File: config.mk
export PLATFORM = ihp-sg13g2
export DESIGN_NAME = tqvp_pwm_quad
export DESIGN_NICKNAME = d
export VERILOG_FILES = /design/src/rtl/tqvp_pwm_pkg.sv /design/src/rtl/tqvp_pwm_quad_channel.sv /design/src/rtl/tqvp_pwm_quad.sv
export SDC_FILE = /design/constraint.sdc
export NUM_CORES = 1
export LEC_CHECK = 0
export ABC_AREA = 1
export BUFFER_PORTS_ARGS = -buffer_cell sg13g2_buf_2
export CAP_MARGIN = 20
export CORE_MARGIN = 20
export CORE_UTILIZATION = 50
export DETAILED_ROUTE_END_ITERATION = 10
export GPL_ROUTABILITY_DRIVEN = 0
export PLACE_DENSITY = 0.75
export SLEW_MARGIN = 20
export SYNTH_ARGS = -nofsm -noshare
export SYNTH_HDL_FRONTEND = slang
export SYNTH_SLANG_ARGS = --single-unit
File: constraint.sdc
create_clock -name clk -period 1.7 [get_ports clk]
set_input_delay 0.34 -clock clk [delete_from_list [all_inputs] [get_ports clk]]
set_output_delay 0.34 -clock clk [all_outputs]
set_load 0.03 [all_outputs]
File: src/rtl/tqvp_pwm_pkg.sv
// tqvp_pwm_pkg: shared constants and helpers for the four-channel PWM peripheral.
// Register addresses, CTRL/FADE_CTRL bit positions and the fade step helper.
package tqvp_pwm_pkg;

    localparam int NUM_CH_MAX = 4;

    // Register map
    localparam logic [3:0] ADDR_CTRL      = 4'h0;
    localparam logic [3:0] ADDR_PRESCALE  = 4'h1;
    localparam logic [3:0] ADDR_PERIOD    = 4'h2;
    localparam logic [3:0] ADDR_STATUS    = 4'h3;
    localparam logic [3:0] ADDR_DUTY0     = 4'h4;
    localparam logic [3:0] ADDR_DUTY1     = 4'h5;
    localparam logic [3:0] ADDR_DUTY2     = 4'h6;
    localparam logic [3:0] ADDR_DUTY3     = 4'h7;
    localparam logic [3:0] ADDR_COUNT     = 4'h8;
    localparam logic [3:0] ADDR_FADE_STEP = 4'h9;
    localparam logic [3:0] ADDR_FADE_CTRL = 4'hA;

    // CTRL bit positions
    localparam int CTRL_RUN_BIT = 0;
    localparam int CTRL_INV_BIT = 1;
    localparam int CTRL_EN_LSB  = 4;

    // FADE_CTRL bit positions
    localparam int FADE_EN_BIT  = 0;
    localparam int FADE_DIR_BIT = 1;

    // Result of one fade step: new duty and whether it hit a rail
    typedef struct packed {
        logic       sat;
        logic [7:0] duty;
    } fade_res_t;

    // Move duty by step toward PERIOD+1 (up) or 0 (down), saturating at the rail.
    // PERIOD+1 = 256 cannot be stored, so the upper rail is clamped to 0xFF.
    function automatic fade_res_t fade_next(input logic [7:0] duty,
                                            input logic [7:0] step,
                                            input logic [7:0] period,
                                            input logic       dir_up);
        fade_res_t  res;
        logic [8:0] sum;
        logic [8:0] limit;
        sum   = {1'b0, duty} + {1'b0, step};
        limit = {1'b0, period} + 9'd1;
        res.sat  = 1'b0;
        res.duty = duty;
        if (dir_up) begin
            if (sum >= limit) begin
                res.sat  = 1'b1;
                res.duty = limit[8] ? 8'hFF : limit[7:0];
            end else begin
                res.duty = sum[7:0];
            end
        end else begin
            if (duty <= step) begin
                res.sat  = 1'b1;
                res.duty = 8'h00;
            end else begin
                res.duty = duty - step;
            end
        end
        return res;
    endfunction

endpackage

File: src/rtl/tqvp_pwm_quad_channel.sv
// pwm_channel: one PWM channel with double-buffered duty and registered output.
// The shadow register is CPU-visible; the active register feeds the compare and
// only follows the shadow at a period wrap (or continuously while stopped).
module pwm_channel
    import tqvp_pwm_pkg::*;
#(
    parameter int W = 8
) (
    input  logic         clk,
    input  logic         rst_n,
    input  logic         i_shadow_we,
    input  logic [W-1:0] i_shadow_d,
    input  logic         i_run,
    input  logic         i_en,
    input  logic         i_invert,
    input  logic         i_wrap,
    input  logic [W-1:0] i_count,
    output logic [W-1:0] o_shadow,
    output logic         o_pwm
);

    logic [W-1:0] r_shadow;
    logic [W-1:0] r_active;
    logic         r_pwm;
    logic         w_cmp;

    assign w_cmp = i_run & i_en & (i_count < r_active);

    // Shadow duty: written by the CPU (or the fade engine); reset wins over a write
    always_ff @(posedge clk) begin
        if (!rst_n) begin
            r_shadow <= '0;
        end else if (i_shadow_we) begin
            r_shadow <= i_shadow_d;
        end
    end

    // Active duty: tracks shadow while stopped, otherwise reloads only on wrap
    always_ff @(posedge clk) begin
        if (!rst_n) begin
            r_active <= '0;
        end else if (!i_run || i_wrap) begin
            r_active <= r_shadow;
        end
    end

    // Registered compare output, so the pin lags the counter by one clock
    always_ff @(posedge clk) begin
        if (!rst_n) begin
            r_pwm <= 1'b0;
        end else begin
            r_pwm <= i_invert ^ w_cmp;
        end
    end

    assign o_shadow = r_shadow;
    assign o_pwm    = r_pwm;

endmodule

File: src/rtl/tqvp_pwm_quad.sv
// tqvp_pwm_quad: four-channel 8-bit PWM byte peripheral for the TinyQV harness.
// Shared prescaler and period counter, per-channel double-buffered duty,
// sticky wrap flag and a one-clock wrap strobe on uo_out[4].
// Optional triangle fade of DUTY0 is built when TQVP_PWM_FADE_EN is defined.
// CNT_W is tied to the byte-wide register map and must stay 8.
module tqvp_pwm_quad
    import tqvp_pwm_pkg::*;
#(
    parameter int NUM_CH = 4,
    parameter int CNT_W  = 8
) (
    input  logic       clk,
    input  logic       rst_n,
    input  logic [7:0] ui_in,
    output logic [7:0] uo_out,
    input  logic [3:0] address,
    input  logic       data_write,
    input  logic [7:0] data_in,
    output logic [7:0] data_out
);

    // Control / configuration registers
    logic             r_run;
    logic             r_invert;
    logic [3:0]       r_ch_en;
    logic [CNT_W-1:0] r_prescale;
    logic [CNT_W-1:0] r_period;

    // Timebase
    logic [CNT_W-1:0] r_presc_cnt;
    logic [CNT_W-1:0] r_count;

    // Status and strobe
    logic             r_wrap_flag;
    logic             r_wrap_strobe;

    logic             w_hold;
    logic             w_tick;
    logic             w_wrap;
    logic [3:0]       w_ch_mask;
    logic [3:0]       w_pwm;
    logic [CNT_W-1:0] w_shadow [NUM_CH_MAX];
    logic             w_cpu_duty0;
    logic             w_duty0_we;
    logic [CNT_W-1:0] w_duty0_d;
    logic [7:0]       w_rdata;
    logic             w_unused;

    assign w_unused = &{1'b0, ui_in[7:1]};

    assign w_hold = ui_in[0];
    assign w_tick = r_run & ~w_hold & (r_presc_cnt == r_prescale);
    // A count above a freshly lowered PERIOD runs on to 0xFF and rolls over there
    assign w_wrap = w_tick & ((r_count == r_period) | (r_count == {CNT_W{1'b1}}));

    assign w_cpu_duty0 = data_write & (address == ADDR_DUTY0);

    // CPU writes to CTRL / PRESCALE / PERIOD
    always_ff @(posedge clk) begin
        if (!rst_n) begin
            r_run      <= 1'b0;
            r_invert   <= 1'b0;
            r_ch_en    <= 4'h0;
            r_prescale <= '0;
            r_period   <= {CNT_W{1'b1}};
        end else if (data_write) begin
            case (address)
                ADDR_CTRL: begin
                    r_run    <= data_in[CTRL_RUN_BIT];
                    r_invert <= data_in[CTRL_INV_BIT];
                    r_ch_en  <= data_in[CTRL_EN_LSB +: 4] & w_ch_mask;
                end
                ADDR_PRESCALE: r_prescale <= data_in;
                ADDR_PERIOD:   r_period   <= data_in;
                default: ;
            endcase
        end
    end

    // Prescaler and period counter: cleared while stopped, frozen while held
    always_ff @(posedge clk) begin
        if (!rst_n) begin
            r_presc_cnt <= '0;
            r_count     <= '0;
        end else if (!r_run) begin
            r_presc_cnt <= '0;
            r_count     <= '0;
        end else if (!w_hold) begin
            if (r_presc_cnt == r_prescale) begin
                r_presc_cnt <= '0;
            end else begin
                r_presc_cnt <= r_presc_cnt + 1'b1;
            end
            if (w_tick) begin
                r_count <= w_wrap ? '0 : r_count + 1'b1;
            end
        end
    end

    // Sticky wrap flag; a wrap in the same cycle as a W1C keeps the flag set
    always_ff @(posedge clk) begin
        if (!rst_n) begin
            r_wrap_flag <= 1'b0;
        end else if (w_wrap) begin
            r_wrap_flag <= 1'b1;
        end else if (data_write && (address == ADDR_STATUS) && data_in[0]) begin
            r_wrap_flag <= 1'b0;
        end
    end

    // One-clock registered wrap strobe
    always_ff @(posedge clk) begin
        if (!rst_n) begin
            r_wrap_strobe <= 1'b0;
        end else begin
            r_wrap_strobe <= w_wrap;
        end
    end

`ifdef TQVP_PWM_FADE_EN
    logic [7:0] r_fade_step;
    logic       r_fade_en;
    logic       r_fade_dir;
    fade_res_t  w_fade;
    logic       w_fade_apply;

    assign w_fade       = fade_next(w_shadow[0], r_fade_step, r_period, r_fade_dir);
    assign w_fade_apply = w_wrap & r_fade_en;
    // A CPU write to DUTY0 takes priority over the fade step in the same cycle
    assign w_duty0_we   = w_cpu_duty0 | w_fade_apply;
    assign w_duty0_d    = w_cpu_duty0 ? data_in : w_fade.duty;

    // Fade step size, enable and direction; direction flips when a rail is hit
    always_ff @(posedge clk) begin
        if (!rst_n) begin
            r_fade_step <= 8'h01;
            r_fade_en   <= 1'b0;
            r_fade_dir  <= 1'b0;
        end else begin
            if (data_write && (address == ADDR_FADE_STEP)) begin
                r_fade_step <= data_in;
            end
            if (data_write && (address == ADDR_FADE_CTRL)) begin
                r_fade_en  <= data_in[FADE_EN_BIT];
                r_fade_dir <= data_in[FADE_DIR_BIT];
            end else if (w_fade_apply && w_fade.sat) begin
                r_fade_dir <= ~r_fade_dir;
            end
        end
    end
`else
    assign w_duty0_we = w_cpu_duty0;
    assign w_duty0_d  = data_in;
`endif

    genvar gi;
    generate
        for (gi = 0; gi < NUM_CH_MAX; gi++) begin : g_ch
            if (gi < NUM_CH) begin : g_on
                logic             w_we;
                logic [CNT_W-1:0] w_d;
                if (gi == 0) begin : g_first
                    assign w_we = w_duty0_we;
                    assign w_d  = w_duty0_d;
                end else begin : g_rest
                    assign w_we = data_write & (address == (ADDR_DUTY0 + 4'(gi)));
                    assign w_d  = data_in;
                end
                assign w_ch_mask[gi] = 1'b1;
                pwm_channel #(
                    .W (CNT_W)
                ) u_ch (
                    .clk         (clk),
                    .rst_n       (rst_n),
                    .i_shadow_we (w_we),
                    .i_shadow_d  (w_d),
                    .i_run       (r_run),
                    .i_en        (r_ch_en[gi]),
                    .i_invert    (r_invert),
                    .i_wrap      (w_wrap),
                    .i_count     (r_count),
                    .o_shadow    (w_shadow[gi]),
                    .o_pwm       (w_pwm[gi])
                );
            end else begin : g_off
                assign w_ch_mask[gi] = 1'b0;
                assign w_shadow[gi]  = '0;
                assign w_pwm[gi]     = 1'b0;
            end
        end
    endgenerate

    // Zero-latency register readback
    always_comb begin
        w_rdata = 8'h00;
        case (address)
            ADDR_CTRL:     w_rdata = {r_ch_en, 2'b00, r_invert, r_run};
            ADDR_PRESCALE: w_rdata = r_prescale;
            ADDR_PERIOD:   w_rdata = r_period;
            ADDR_STATUS:   w_rdata = {7'b0, r_wrap_flag};
            ADDR_DUTY0, ADDR_DUTY1, ADDR_DUTY2, ADDR_DUTY3:
                           w_rdata = w_shadow[address[1:0]];
            ADDR_COUNT:    w_rdata = r_count;
`ifdef TQVP_PWM_FADE_EN
            ADDR_FADE_STEP: w_rdata = r_fade_step;
            ADDR_FADE_CTRL: w_rdata = {6'b0, r_fade_dir, r_fade_en};
`endif
            default:       w_rdata = 8'h00;
        endcase
    end

    assign data_out = w_rdata;
    assign uo_out   = {3'b000, r_wrap_strobe, w_pwm};

endmodule
== After elaboration in Yosys (flattened, before gate mapping) ==
Cells that the tools add are included.

* Output and inout bits: 16
* Register bits: 108
* Input port bits: 23
* Word-level logic and storage cells: 81

* Equal/unequal tests: 11
* Reductions and logical operators: 12
* Bitwise logic cells: 22
* Order comparisons: 5
* Add/sub/neg operators: 2
* Muxes and demuxes: 8

{| class="wikitable"
|+ Operators with widths
! operator !! number
|-
| one-hot mux 8 bit (6 select lines) || 1
|-
| < comparator 8 bit || 4
|-
| 2-to-1 mux 8 bit || 4
|-
| adder 8 x 1 -> 8 bit (second input constant) || 2
|-
| binary-select mux 8 bit (select 2 bit) || 1
|-
| equality test 4 x 3 -> 1 bit (second input constant) || 4
|-
| equality test 8 bit || 2
|-
| bitwise AND 1 bit || 15
|-
| AND reduction 2 bit || 5
|-
| equality test 4 x 2 -> 1 bit (second input constant) || 2
|-
| equality test 8 bit (second input constant) || 1
|-
| equality test 4 x 1 -> 1 bit (second input constant) || 1
|-
| equality test 4 bit (second input constant) || 1
|-
| zero test 4 bit || 1
|-
| OR reduction 4 bit || 1
|-
| bitwise XOR 1 bit || 4
|-
| greater-or-equal comparator 3 bit (second input constant) || 1
|-
| inverter 2 -> 3 bit || 1
|-
| logical AND 1 bit || 2
|-
| 2-to-1 mux 1 bit || 2
|-
| nonzero test 2 bit || 1
|-
| zero test 1 bit || 1
|-
| logical OR 1 bit || 1
|-
| inverter 1 bit || 1
|-
| OR 1 bit || 1
|}

== Logic depth before layout (Yosys ltp) ==
Gate-level depths: netlist of run 1.

* Depth in word-level cells: 5
* Mapped depth: 13
* Mapped depth without buffers: 12

== Modules after synthesis ==
Synthesis of run 1 repeated with hierarchy kept, for this count alone.

* Cells, all modules: 742
* Area total of the unflattened synthesis: 10759.9 sq um

{| class="wikitable"
|+ Modules (own cells, without submodules)
! module !! area each (sq um) !! sequential area each (sq um) !! cells an instance !! times used
|-
| pwm_channel || 1587.5 || 832.8 || 106 || 4
|-
| tqvp_pwm_quad || 4410.0 || 1959.6 || 318 || 1
|}

== Least setup slack after synthesis of run 1 ==
OpenSTA, ideal clock, no wires.

* Path type: in2out
* Start point: in address[1]
* End point: out data_out[6]
* Slack: 0.264 ns
* Required time: 1.360 ns
* Arrival: 1.096 ns
* Stages: 6
* Cell sequence: nor2_1 -> buf_1 -> inv_1 -> nor2_1 -> a22oi_1 -> nand4_1

* Longest elaborated chain between the ends: 5

{| class="wikitable"
|+ RTL lines
! what !! RTL line !! text
|-
| from (decl) || tqvp_pwm_quad.sv:16 || <nowiki>input logic [3:0] address,</nowiki>
|-
| inverter 2 -> 3 bit (not written as such) || tqvp_pwm_quad.sv:202 || <nowiki>w_rdata = w_shadow[address[1:0]];</nowiki>
|-
| binary-select mux 8 bit (select 2 bit) || tqvp_pwm_quad.sv:202 ||
|-
| 2-to-1 mux 8 bit (not written as such) (2 in series) || tqvp_pwm_quad.sv:202 ||
|-
| one-hot mux 8 bit (6 select lines) * || tqvp_pwm_quad.sv:196 || <nowiki>case (address)</nowiki>
|-
| to (decl) || tqvp_pwm_quad.sv:19 || <nowiki>output logic [7:0] data_out</nowiki>
|}

Mark *: on every way between the ends. The rest lies on a longest branch, timed or not. The select of a mux whose other input is x is not followed.

== Final worst setup path of run 1 ==
* Start point: in address[2]
* End point: out data_out[5]

* Longest elaborated chain between the ends: 3

{| class="wikitable"
|+ RTL lines
! what !! RTL line
|-
| equality test 4 x 3 -> 1 bit || tqvp_pwm_quad.sv:196
|-
| OR reduction 4 bit || tqvp_pwm_quad.sv:196
|-
| one-hot mux 8 bit (6 select lines) * || tqvp_pwm_quad.sv:196
|}

Mark *: on every way between the ends. The rest lies on a longest branch, timed or not.

==> parameters.txt, run 1 <==
Parameter                              Value

Timing
  Max-fanout violation count ... 1
  Final setup vio count ... 0
  Worst Hold Margin ... 0.283 ns
  Headroom to the max-slew limit ... between 80% and 90%
  Slew at the pin closest to its max-slew limit ... 0.329 ns
  Final period util ... 94.3%
  Final critical delay including setup and external delays ... 1.60 ns
  Number of failing hold endpoints at the final stage ... 0
  Highest attainable clock frequency ... approximately 0.62 GHz
  Count of final max-slew check failures ... 0
  Skew final ... 0.00299 ns
  Setup_tns ... 0 ns
  Setup repair after global routing missed its margin ... false

Logic synthesis
  Cell Area, Synth ... 11100 um2
  Post-synthesis instance total ... 788
  Post-synth top area cell ... sg13g2_dfrbpq_1
  Register bit count reported by yosys ... 108
  Number of distinct library cells after synthesis ... 29
  Dominant register cell in the synthesized netlist ... sg13g2_dfrbpq_1
  Top-area cell type share of the netlist area ... 47.9%
  Total number of yosys warnings ... 1
  Fraction of the yosys area taken by sequential cells ... a little under half
  Mean instance size in the synthesized netlist ... roughly 14 um2
  Top cells by area in the synthesized netlist ... sg13g2_dfrbpq_1 (48%), sg13g2_nand2_1 (11%), sg13g2_a21oi_1 (5.3%), sg13g2_inv_1 (5.1%), sg13g2_a22oi_1 (4.6%)

Clock network
  Clk slew on worst S/H paths ... 0.03 ns
  CTS-repair resized insts ... 0
  CTS H-tree lvls ... 4
  CTS tree ... built
  Worst-skew pair later-pin latency ... 0.30 ns
  Cts bufs inserted ... 17
  Post-CTS setup repair buffer count ... 0
  Number of clock sinks ... 108
  Maximum clock insertion buffer count ... 2
  Count of hold buffers inserted by post-cts repair ... 0
  CTS Root Buffer Type ... sg13g2_buf_8

Detailed routing
  Metal4 Routed Length ... 870 um
  Number of DRC markers after the initial detailed-route iteration ... 309
  Drt first pass iters ... 4
  Final ANT Viol Nets ... 0
  Detailed-route via count ... 5301
  Residual DRC ... 0
  Ratio of routed vias to standard cells ... 5.53
  Final wirelength ... 21600 um
  Routed wire length on Metal3 ... a little under 10000 um
  Wire length per cell after detailed routing ... 22.6 um
  Routed Metal2 length ... 10900 um

Worst hold path
  Hold wc startpoint ... data_in[6]
  Path type of the worst min-delay path ... in -> reg
  Number of cells on the worst hold path ... 3
  Hold Path End ... r_ch_en[2]$_SDFFE_PN0P_

Status
  Violations in the final reports ... fanout limit
  Status ... finished with violations

Die
  Ports placed on the boundary ... 39
  Num rows ... 38
  Initial core utilization ... 51.9%
  Total core area ... 21300 um2
  Die area ... 35600 um2
  DIE WIDTH ... around 190 um
  Height of the chip ... 189 um
  N_taps ... 0

GRT
  Number of global-route vias before repair ... 5253
  Total gr overflow ... 0
  Number of antenna violations at the first check in global routing ... 0
  Pin count of the biggest net entering global routing ... 17
  Global-route wire length before repair ... 33800 um
  Overall global routing resource usage ... 8.32%

Layout
  Leading cell types in the layout, fill and taps excluded ... sg13g2_nand2_1 (163), sg13g2_inv_1 (108), sg13g2_dfrbpq_1 (108), sg13g2_tiehi (108)
  Count of nets after finishing ... 979
  Leading cell type in the layout, fill and taps excluded ... sg13g2_nand2_1
  Fraction of final layout cells sized beyond drive strength 1 ... about 6.7%
  Count of inserted antenna diode cells ... 0
  Area growth from synthesis to layout ... 16.0%
  Fin cells ... 958
  Non-Filler Cell Area, Final ... around 13000 um2

Setup path
  Start-to-end type of the worst setup path ... in -> out
  Crit start category ... input pin
  Arrival time reported for the critical path endpoint ... 1.26 ns
  Crit end category ... output port
  Cell count of the worst reg-to-reg path ... 12
  Critical Path RT ... 1.36 ns
  Worst reg2reg setup slack ... 0.16 ns
  Worst flop-to-flop path endpoint ... g_ch[0].g_on.u_ch.r_active[7]$_SDFFE_PN0P_
  Maximum fanout along the worst path ... 7
  Launch instance of the worst register-to-register path ... r_count[0]$_SDFFE_PN0P_

Power and ir drop
  Overall power after layout ... ~6 mW
  Proportion of power drawn by the clock network ... 36.3%
  Pwr per Cell Area ... about 460 nW/um2
  Max IR drop VDD ... 50.5 mV
  Leak pwr ... 583 nW
  Combinational share of power ... under 10%
  Design internal power ... 4.97 mW
  Switching part of the total power ... 15.6%
  Share of total power in sequential cells ... around three fifths
  Switching power of the nets ... between 0.9 and 1 mW

Place
  Instance area after placement ... 12000 um2
  Placed cells ... 937
  Number of buffer cells added on primary ports ... 28
  Hpwl dp ... approximately 17000 um

Job
  Max-cap violations ... 0
==> per-stage QoR <==
stage	worst slack, ns	util (%)
2_1_floorplan	0.264	-
3_3_place_gp	0.127	56.6
3_5_place_dp	0.108	56.6
4_1_cts	0.106	60.2
5_1_grt	0.00957	60.2
6_report	0.0967	60.2
==> critical path, stage by stage <==
cell and delay, ns:
sg13g2_buf_2 0.08, sg13g2_nor2_1 0.09, sg13g2_inv_1 0.07, sg13g2_nor2_1 0.27
sg13g2_a22oi_1 0.15, sg13g2_nand4_1 0.11, sg13g2_buf_2 0.14
==> cell families (layout without fill, tap and decap cells) <==
family | count (synthesis) | in the layout | synth area share, %
buf+inv | 166 | 227 | 10.6
simple gates | 315 | 315 | 23.1
compound gates | 176 | 176 | 15.5
xor+xnor | 21 | 21 | 2.76
other cells | 2 | 111 | 0.131
flops | 108 | 108 | 47.9
==> registers in the layout, summed over array words and instances, names as in the netlist <==
signal and count:
g_ch.g_on.u_ch.r_active 32, r_prescale 8, r_wrap_strobe 1, r_wrap_flag 1, r_count 8, r_period 8, r_invert 1, g_ch.g_on.u_ch.o_shadow 32
g_ch.g_on.u_ch.o_pwm 4, r_presc_cnt 8, r_run 1, r_ch_en 4
==> worst max path at each step <==
stage / startpoint / cells past startpoint / slack (ns) / endpoint
4_1_cts: address[1] / 8 / 0.11 / data_out[3]
2_1_floorplan: address[1] / 6 / 0.26 / data_out[6]
3_3_place_gp: address[1] / 8 / 0.13 / data_out[3]
3_5_place_dp: address[1] / 8 / 0.11 / data_out[3]
6_report: address[2] / 7 / 0.1 / data_out[5]
5_1_grt: r_count[2]$_SDFFE_PN0P_ / 12 / 0.01 / g_ch[3].g_on.u_ch.r_active[7]$_SDFFE_PN0P_
==> per-layer routing <==
layer	vias up	share of wire (%)	track usage, %
Metal5	-	0.0046	0
Metal1	2856	-	-
Metal3	150	46	13.7
Metal4	2	4.0	0
Metal2	2293	50	20.3
==> cells in the mapped netlist (2+ instances only) <==
library cell and instances:
sg13g2_nand3b_1 3, sg13g2_nand2b_1 3, sg13g2_nor3_1 5, sg13g2_a21oi_1 65, sg13g2_buf_2 17, sg13g2_nor2_2 2, sg13g2_buf_1 34, sg13g2_o21ai_1 54
sg13g2_a21o_1 10, sg13g2_a22oi_1 47, sg13g2_dfrbpq_1 108, sg13g2_nand3_1 52, sg13g2_xnor2_1 20, sg13g2_nand2_1 163, sg13g2_inv_2 2, sg13g2_nor2b_1 38
sg13g2_buf_8 7, sg13g2_nor2_1 33, sg13g2_nand4_1 6, sg13g2_and3_1 2, sg13g2_nand2_2 6, sg13g2_inv_1 104
==> final cells by class <==
| cell class | count | area, um2 |
|---|---|---|
| tie cells | 111 | 806 |
| fillers | 1189 | 8480 |
| clock buffers | 17 | 749 |
| repair buffers | 99 | 786 |
| clock inverters | 4 | 21.8 |
| multi-input cells | 512 | 4580 |
| flip-flops and latches | 108 | 5290 |
| inverters | 107 | 591 |
==> power by group through the flow <==
stage / clock network, mW / registers (mW) / logic, mW
after global routing: 2.26 / 3.49 / 0.294
after floorplan: 0 / 3.51 / 0.185
after CTS: 2.18 / 3.49 / 0.257
after detailed placement: 0 / 3.52 / 0.256
after global placement: 0 / 3.52 / 0.251
final: 2.14 / 3.49 / 0.262
Note: power is estimated with default switching activity, not from simulation.
==> run 2, diff against run 1 <==
--- a/config.mk
+++ b/config.mk
@@ -10,8 +10,8 @@
 export CAP_MARGIN = 20
 export CORE_MARGIN = 20
 export CORE_UTILIZATION = 50
+export CTS_BUF_LIST = sg13g2_buf_8
 export DETAILED_ROUTE_END_ITERATION = 10
-export GPL_ROUTABILITY_DRIVEN = 0
 export PLACE_DENSITY = 0.75
 export SLEW_MARGIN = 20
 export SYNTH_ARGS = -nofsm -noshare
==> run 2 against run 1 <==
- the run still ends with fanout limit unresolved
- via count down 1.2%
- clock skew is 0.0034 ns higher
- critical path depth is the same
- critical path type unchanged
- largest power group unchanged
- highest routed layer unchanged
==> parameters.txt, run 2 (synthesized netlist as in run 1, its figures left out) <==
Parameter                              Value

Status
  Status ... finished with violations
  Violations in the final reports ... fanout limit

Clock network
  Clk slew on worst S/H paths ... ~0.03 ns
  Number of clock sinks ... 108
  Post-CTS setup repair buffer count ... 0
  CTS H-tree lvls ... 4
  Count of hold buffers inserted by post-cts repair ... 0
  Worst-skew pair later-pin latency ... between 0.2 and 0.25 ns
  CTS tree ... built
  Cts bufs inserted ... 17
  CTS Root Buffer Type ... sg13g2_buf_8
  CTS-repair resized insts ... 0
  Maximum clock insertion buffer count ... 2

Worst hold path
  Path type of the worst min-delay path ... reg -> reg

Setup path
  Crit end category ... output port
  Maximum fanout along the worst path ... 7
  Crit start category ... input pin
  Arrival time reported for the critical path endpoint ... 1.28 ns
  Critical Path RT ... 1.36 ns
  Start-to-end type of the worst setup path ... in -> out

Power and ir drop
  Pwr per Cell Area ... 408 nW/um2
  Leak pwr ... 592 nW
  Max IR drop VDD ... between 10 and 15 mV

Detailed routing
  Number of DRC markers after the initial detailed-route iteration ... 268
  Final ANT Viol Nets ... 0
  Ratio of routed vias to standard cells ... between 5 and 6
  Drt first pass iters ... 4
  Detailed-route via count ... about 5200
  Wire length per cell after detailed routing ... 22.3 um
  Residual DRC ... 0
  Final wirelength ... 21400 um

Layout
  Area growth from synthesis to layout ... 12.9%
  Fraction of final layout cells sized beyond drive strength 1 ... 6.68%
  Count of nets after finishing ... 979
  Fillers ... 1224
  Multi-input gate area ... 4580 um2
  Leading cell types in the layout, fill and taps excluded ... sg13g2_nand2_1 (163), sg13g2_inv_1 (108), sg13g2_dfrbpq_1 (108), sg13g2_tiehi (108), sg13g2_a21oi_1 (65)
  Leading cell type in the layout, fill and taps excluded ... sg13g2_nand2_1
  Sequential standard cell area ... about 5300 um2
  Count of inserted antenna diode cells ... 0

Timing
  Final period util ... between 90% and 100%
  Number of failing hold endpoints at the final stage ... 0
  Highest attainable clock frequency ... 0.615 GHz
  Final setup vio count ... 0
  Count of final max-slew check failures ... 0
  Headroom to the max-slew limit ... between 80% and 90%
  Final critical delay including setup and external delays ... 1.62 ns
  Setup_tns ... 0 ns
  Skew final ... 0.00644 ns
  Max-fanout violation count ... 1
  Worst setup margin ... 0.0752 ns
  Slew at the pin closest to its max-slew limit ... between 0.3 and 0.4 ns
  Setup repair after global routing missed its margin ... false

Die
  DIE WIDTH ... 189 um
  Total core area ... 21300 um2
  Die area ... 35600 um2
  N_taps ... 0
  Ports placed on the boundary ... 39
  Initial core utilization ... 51.9%
  Height of the chip ... 189 um
  Num rows ... 38

Place
  Setup slack after placement ... 0.108 ns
  Number of buffer cells added on primary ports ... 28
  Placer congestion estimate ... 0.503
  Hpwl dp ... ~17000 um

GRT
  Number of global-route vias before repair ... 5250
  Global-route wire length before repair ... 33500 um
  Number of antenna violations at the first check in global routing ... 0
  Total gr overflow ... 0
  Pin count of the biggest net entering global routing ... 17
  Overall global routing resource usage ... 8.22%

Job
  Max-cap violations ... 0
-- run 2: cell types whose count changed in the layout (fill, tap and decap cells not counted) --
cell,delta
sg13g2_nor2b_2,-1
sg13g2_buf_16,-16
sg13g2_buf_1,-1
sg13g2_nor2b_1,+1
sg13g2_buf_8,+16
sg13g2_buf_2,+1
-- run 2: cell type report --
class	instances	area share [%]
flip-flops and latches	108	42.4
multi-input cells	512	36.7
tie cells	111	6.46
repair buffers	99	6.31
inverters	107	4.74
clock buffers	17	3.21
clock inverters	4	0.175
-- run 2: worst paths after layout --
check	startpoint	end	slack, ns	cells after the start
min	r_presc_cnt[7]$_SDFFE_PN0N_	r_presc_cnt[7]$_SDFFE_PN0N_	0.30	1
min reg2reg	r_presc_cnt[7]$_SDFFE_PN0N_	r_presc_cnt[7]$_SDFFE_PN0N_	0.30	1
max reg2reg	r_count[2]$_SDFFE_PN0P_	g_ch[0].g_on.u_ch.r_active[7]$_SDFFE_PN0P_	0.20	12
max	address[1]	data_out[5]	0.08	7
-- run 2: worst max-delay path, stage by stage --
cell and delay, ns:
sg13g2_buf_2 0.07, sg13g2_nor2_1 0.09, sg13g2_inv_1 0.08, sg13g2_nor2_1 0.30
sg13g2_a22oi_1 0.16, sg13g2_nand4_1 0.11, sg13g2_buf_2 0.14
-- run 2: stage by stage --
step	cell area [um2]	hold WS (ns)	instances	total power, mW	utilization, %
2_1_floorplan	11800	0.272	897	3.70	-
3_3_place_gp	12000	0.285	937	3.77	56.6
3_5_place_dp	12000	0.298	937	3.77	56.6
4_1_cts	12500	0.310	958	5.11	58.5
5_1_grt	12500	0.329	958	5.23	58.6
6_report	12500	0.301	958	5.08	58.6
-- run 2: power by group --
part           total [mW]  switching (mW)  internal (mW)
logic               0.261           0.179         0.0819
registers            3.48          0.0190           3.46
clock network        1.34           0.603          0.737
-- run 2: per-layer routing --
metal	vias to the layer above	share of wire (%)	wire length, um	global-route usage (%)
Metal5	-	0.23	49	0
Metal4	5	3.8	818	0.0125
Metal3	128	46	9920	13.8
Metal2	2250	50	10600	19.7
Metal1	2852	-	-	-
==> run 3, diff against run 2 <==
--- a/config.mk
+++ b/config.mk
@@ -13,6 +13,7 @@
 export CTS_BUF_LIST = sg13g2_buf_8
 export DETAILED_ROUTE_END_ITERATION = 10
 export PLACE_DENSITY = 0.75
+export SKIP_CTS_REPAIR_TIMING = 1
 export SLEW_MARGIN = 20
 export SYNTH_ARGS = -nofsm -noshare
 export SYNTH_HDL_FRONTEND = slang
==> constraint.sdc (replaced) <==
create_clock -name clk -period 1.5 [get_ports clk]
set_input_delay 0.3 -clock clk [delete_from_list [all_inputs] [get_ports clk]]
set_output_delay 0.3 -clock clk [all_outputs]
set_load 0.03 [all_outputs]
==> run 3 against run 2 <==
- largest cell class unchanged
- flip-flop and latch count unchanged
- critical path type unchanged
- cell area grew 2.3%
- hold slack about the same
- first-iteration DRC count is 7.1% lower
- count of clock-buffer cells in the layout is the same
- non-clock buffer count rose by 25
- via count grew 3.1%
- the run still ends with fanout limit unresolved
- largest power group unchanged
- clock power increased by 13%
- register-to-register slack lost 0.10 ns
- highest routed layer unchanged
==> parameters.txt, run 3 (synthesized netlist as in run 1, its figures left out) <==
Parameter                              Value

Die
  Die area ... 35600 um2
  Initial core utilization ... around half
  Ports placed on the boundary ... 39
  N_taps ... 0
  Height of the chip ... approximately 190 um
  Num rows ... 38
  DIE WIDTH ... between 150 and 200 um
  Total core area ... roughly 21000 um2

Detailed routing
  Residual DRC ... 0
  Final ANT Viol Nets ... 0
  Final wirelength ... approximately 22000 um
  Ratio of routed vias to standard cells ... about 5.5
  Drt first pass iters ... 5
  Wire length per cell after detailed routing ... ~22 um
  Detailed-route via count ... 5396
  Number of DRC markers after the initial detailed-route iteration ... 249

Job
  Max-cap violations ... 0

Timing
  Setup_tns ... 0 ns
  Headroom to the max-slew limit ... between 90% and 100%
  Slew at the pin closest to its max-slew limit ... 0.220 ns
  Skew final ... 0.00698 ns
  Max-fanout violation count ... 1
  Worst setup margin ... 0.0441 ns
  Highest attainable clock frequency ... around 0.7 GHz
  Setup repair after global routing missed its margin ... false
  Final critical delay including setup and external delays ... 1.46 ns
  Final period util ... 97.1%
  Number of failing hold endpoints at the final stage ... 0
  Final setup vio count ... 0
  Count of final max-slew check failures ... 0

Layout
  Fin cells ... 983
  Area growth from synthesis to layout ... 15.5%
  Fraction of final layout cells sized beyond drive strength 1 ... 8.04%
  Count of inserted antenna diode cells ... 0
  Non-Filler Cell Area, Final ... about 13000 um2
  Leading cell type in the layout, fill and taps excluded ... sg13g2_nand2_1
  Count of nets after finishing ... around 1000
  Leading cell types in the layout, fill and taps excluded ... sg13g2_nand2_1 (163), sg13g2_dfrbpq_1 (108), sg13g2_tiehi (108)

Clock network
  CTS H-tree lvls ... 4
  CTS tree ... built
  Clk slew on worst S/H paths ... 0.03 ns
  Number of clock sinks ... 108
  Worst-skew pair later-pin latency ... 0.24 ns
  CTS Root Buffer Type ... sg13g2_buf_8
  Maximum clock insertion buffer count ... 2
  Cts bufs inserted ... 17

Status
  Status ... finished with violations
  Violations in the final reports ... fanout limit

Setup path
  Start-to-end type of the worst setup path ... in -> out
  Launch instance of the worst register-to-register path ... r_count[3]$_SDFFE_PN0P_
  Arrival time reported for the critical path endpoint ... roughly 1.2 ns
  Worst reg2reg setup slack ... 0.10 ns
  Maximum fanout along the worst path ... 5
  Cell count of the worst reg-to-reg path ... 12
  Critical Path RT ... 1.20 ns
  Crit end category ... output port
  Crit start category ... input pin
  Worst flop-to-flop path endpoint ... g_ch[1].g_on.u_ch.r_active[1]$_SDFFE_PN0P_

Place
  Number of buffer cells added on primary ports ... 28
  Instance area after placement ... 12300 um2
  Placer congestion estimate ... 0.496
  Placed cells ... 960
  Setup slack after placement ... 0.0169 ns
  Hpwl dp ... 17800 um

Power and ir drop
  Leak pwr ... 573 nW
  Pwr per Cell Area ... 452 nW/um2
  Overall power after layout ... 5.77 mW
  Max IR drop VDD ... 8.06 mV

Worst hold path
  Number of cells on the worst hold path ... 3
  Hold Path End ... g_ch[3].g_on.u_ch.r_active[4]$_SDFFE_PN0P_
  Hold wc startpoint ... rst_n
  Path type of the worst min-delay path ... in -> reg

GRT
  Pin count of the biggest net entering global routing ... 17
  Overall global routing resource usage ... a little over 8%
  Number of antenna violations at the first check in global routing ... 0
  Number of global-route vias before repair ... 5375
  Total gr overflow ... 0
  Global-route wire length before repair ... between 30000 and 40000 um
==> run 3: cell count changes in the layout (fill, tap and decap cells not counted), moves of 3 or more <==
cell	before	now
sg13g2_buf_1	64	80
sg13g2_buf_8	17	21
sg13g2_buf_4	1	4
sg13g2_inv_1	108	105
==> run 3: per-stage QoR <==
stage               hold WS (ns)  util [%]
floorplan                  0.272         -
global route               0.295      59.9
global placement           0.287      57.8
finish                     0.302      59.9
CTS                        0.292      59.7
detailed placement         0.308      57.8
==> run 3: worst max-delay path by stage <==
stage / from / endpoint / slack [ns] / cells past startpoint
floorplan: address[1] / data_out[6] / 0.14 / 6
global placement: address[0] / data_out[5] / 0.02 / 8
detailed placement: address[0] / data_out[2] / 0.02 / 9
CTS: address[0] / data_out[2] / 0.01 / 9
global route: address[0] / data_out[1] / 0.003 / 9
finish: address[1] / data_out[4] / 0.04 / 8
==> run 3: per-layer routing <==
metal   up-vias  wire length [um]  global-route usage, %
Metal5        -                 3                      0
Metal4        2               834                      0
Metal3      143              9860                   13.4
Metal2     2348             11000                   20.7
Metal1     2903                 -                      -
==> run 3: cell type report <==
class	count	area, um2
fill	1215	8540
sequential	108	5290
multi-input combinational	512	4590
timing repair buffer	124	1060
tie	111	806
inverter	107	601
clock buffer	17	401
clock inverter	4	21.8
==> run 3: report_power, final <==
part / switching (mW) / internal (mW) / total, mW
Clock: 0.680 / 0.835 / 1.52
Combinational: 0.207 / 0.101 / 0.308
Sequential: 0.0216 / 3.93 / 3.95
Total: 0.908 / 4.86 / 5.77
==> run 3: worst max-delay path, stage by stage <==
cell	delay, ns
sg13g2_buf_2	0.08
sg13g2_nor2_1	0.11
sg13g2_inv_2	0.06
sg13g2_nor3_2	0.20
sg13g2_buf_2	0.15
sg13g2_nand2_1	0.06
sg13g2_nand4_1	0.07
sg13g2_buf_2	0.13
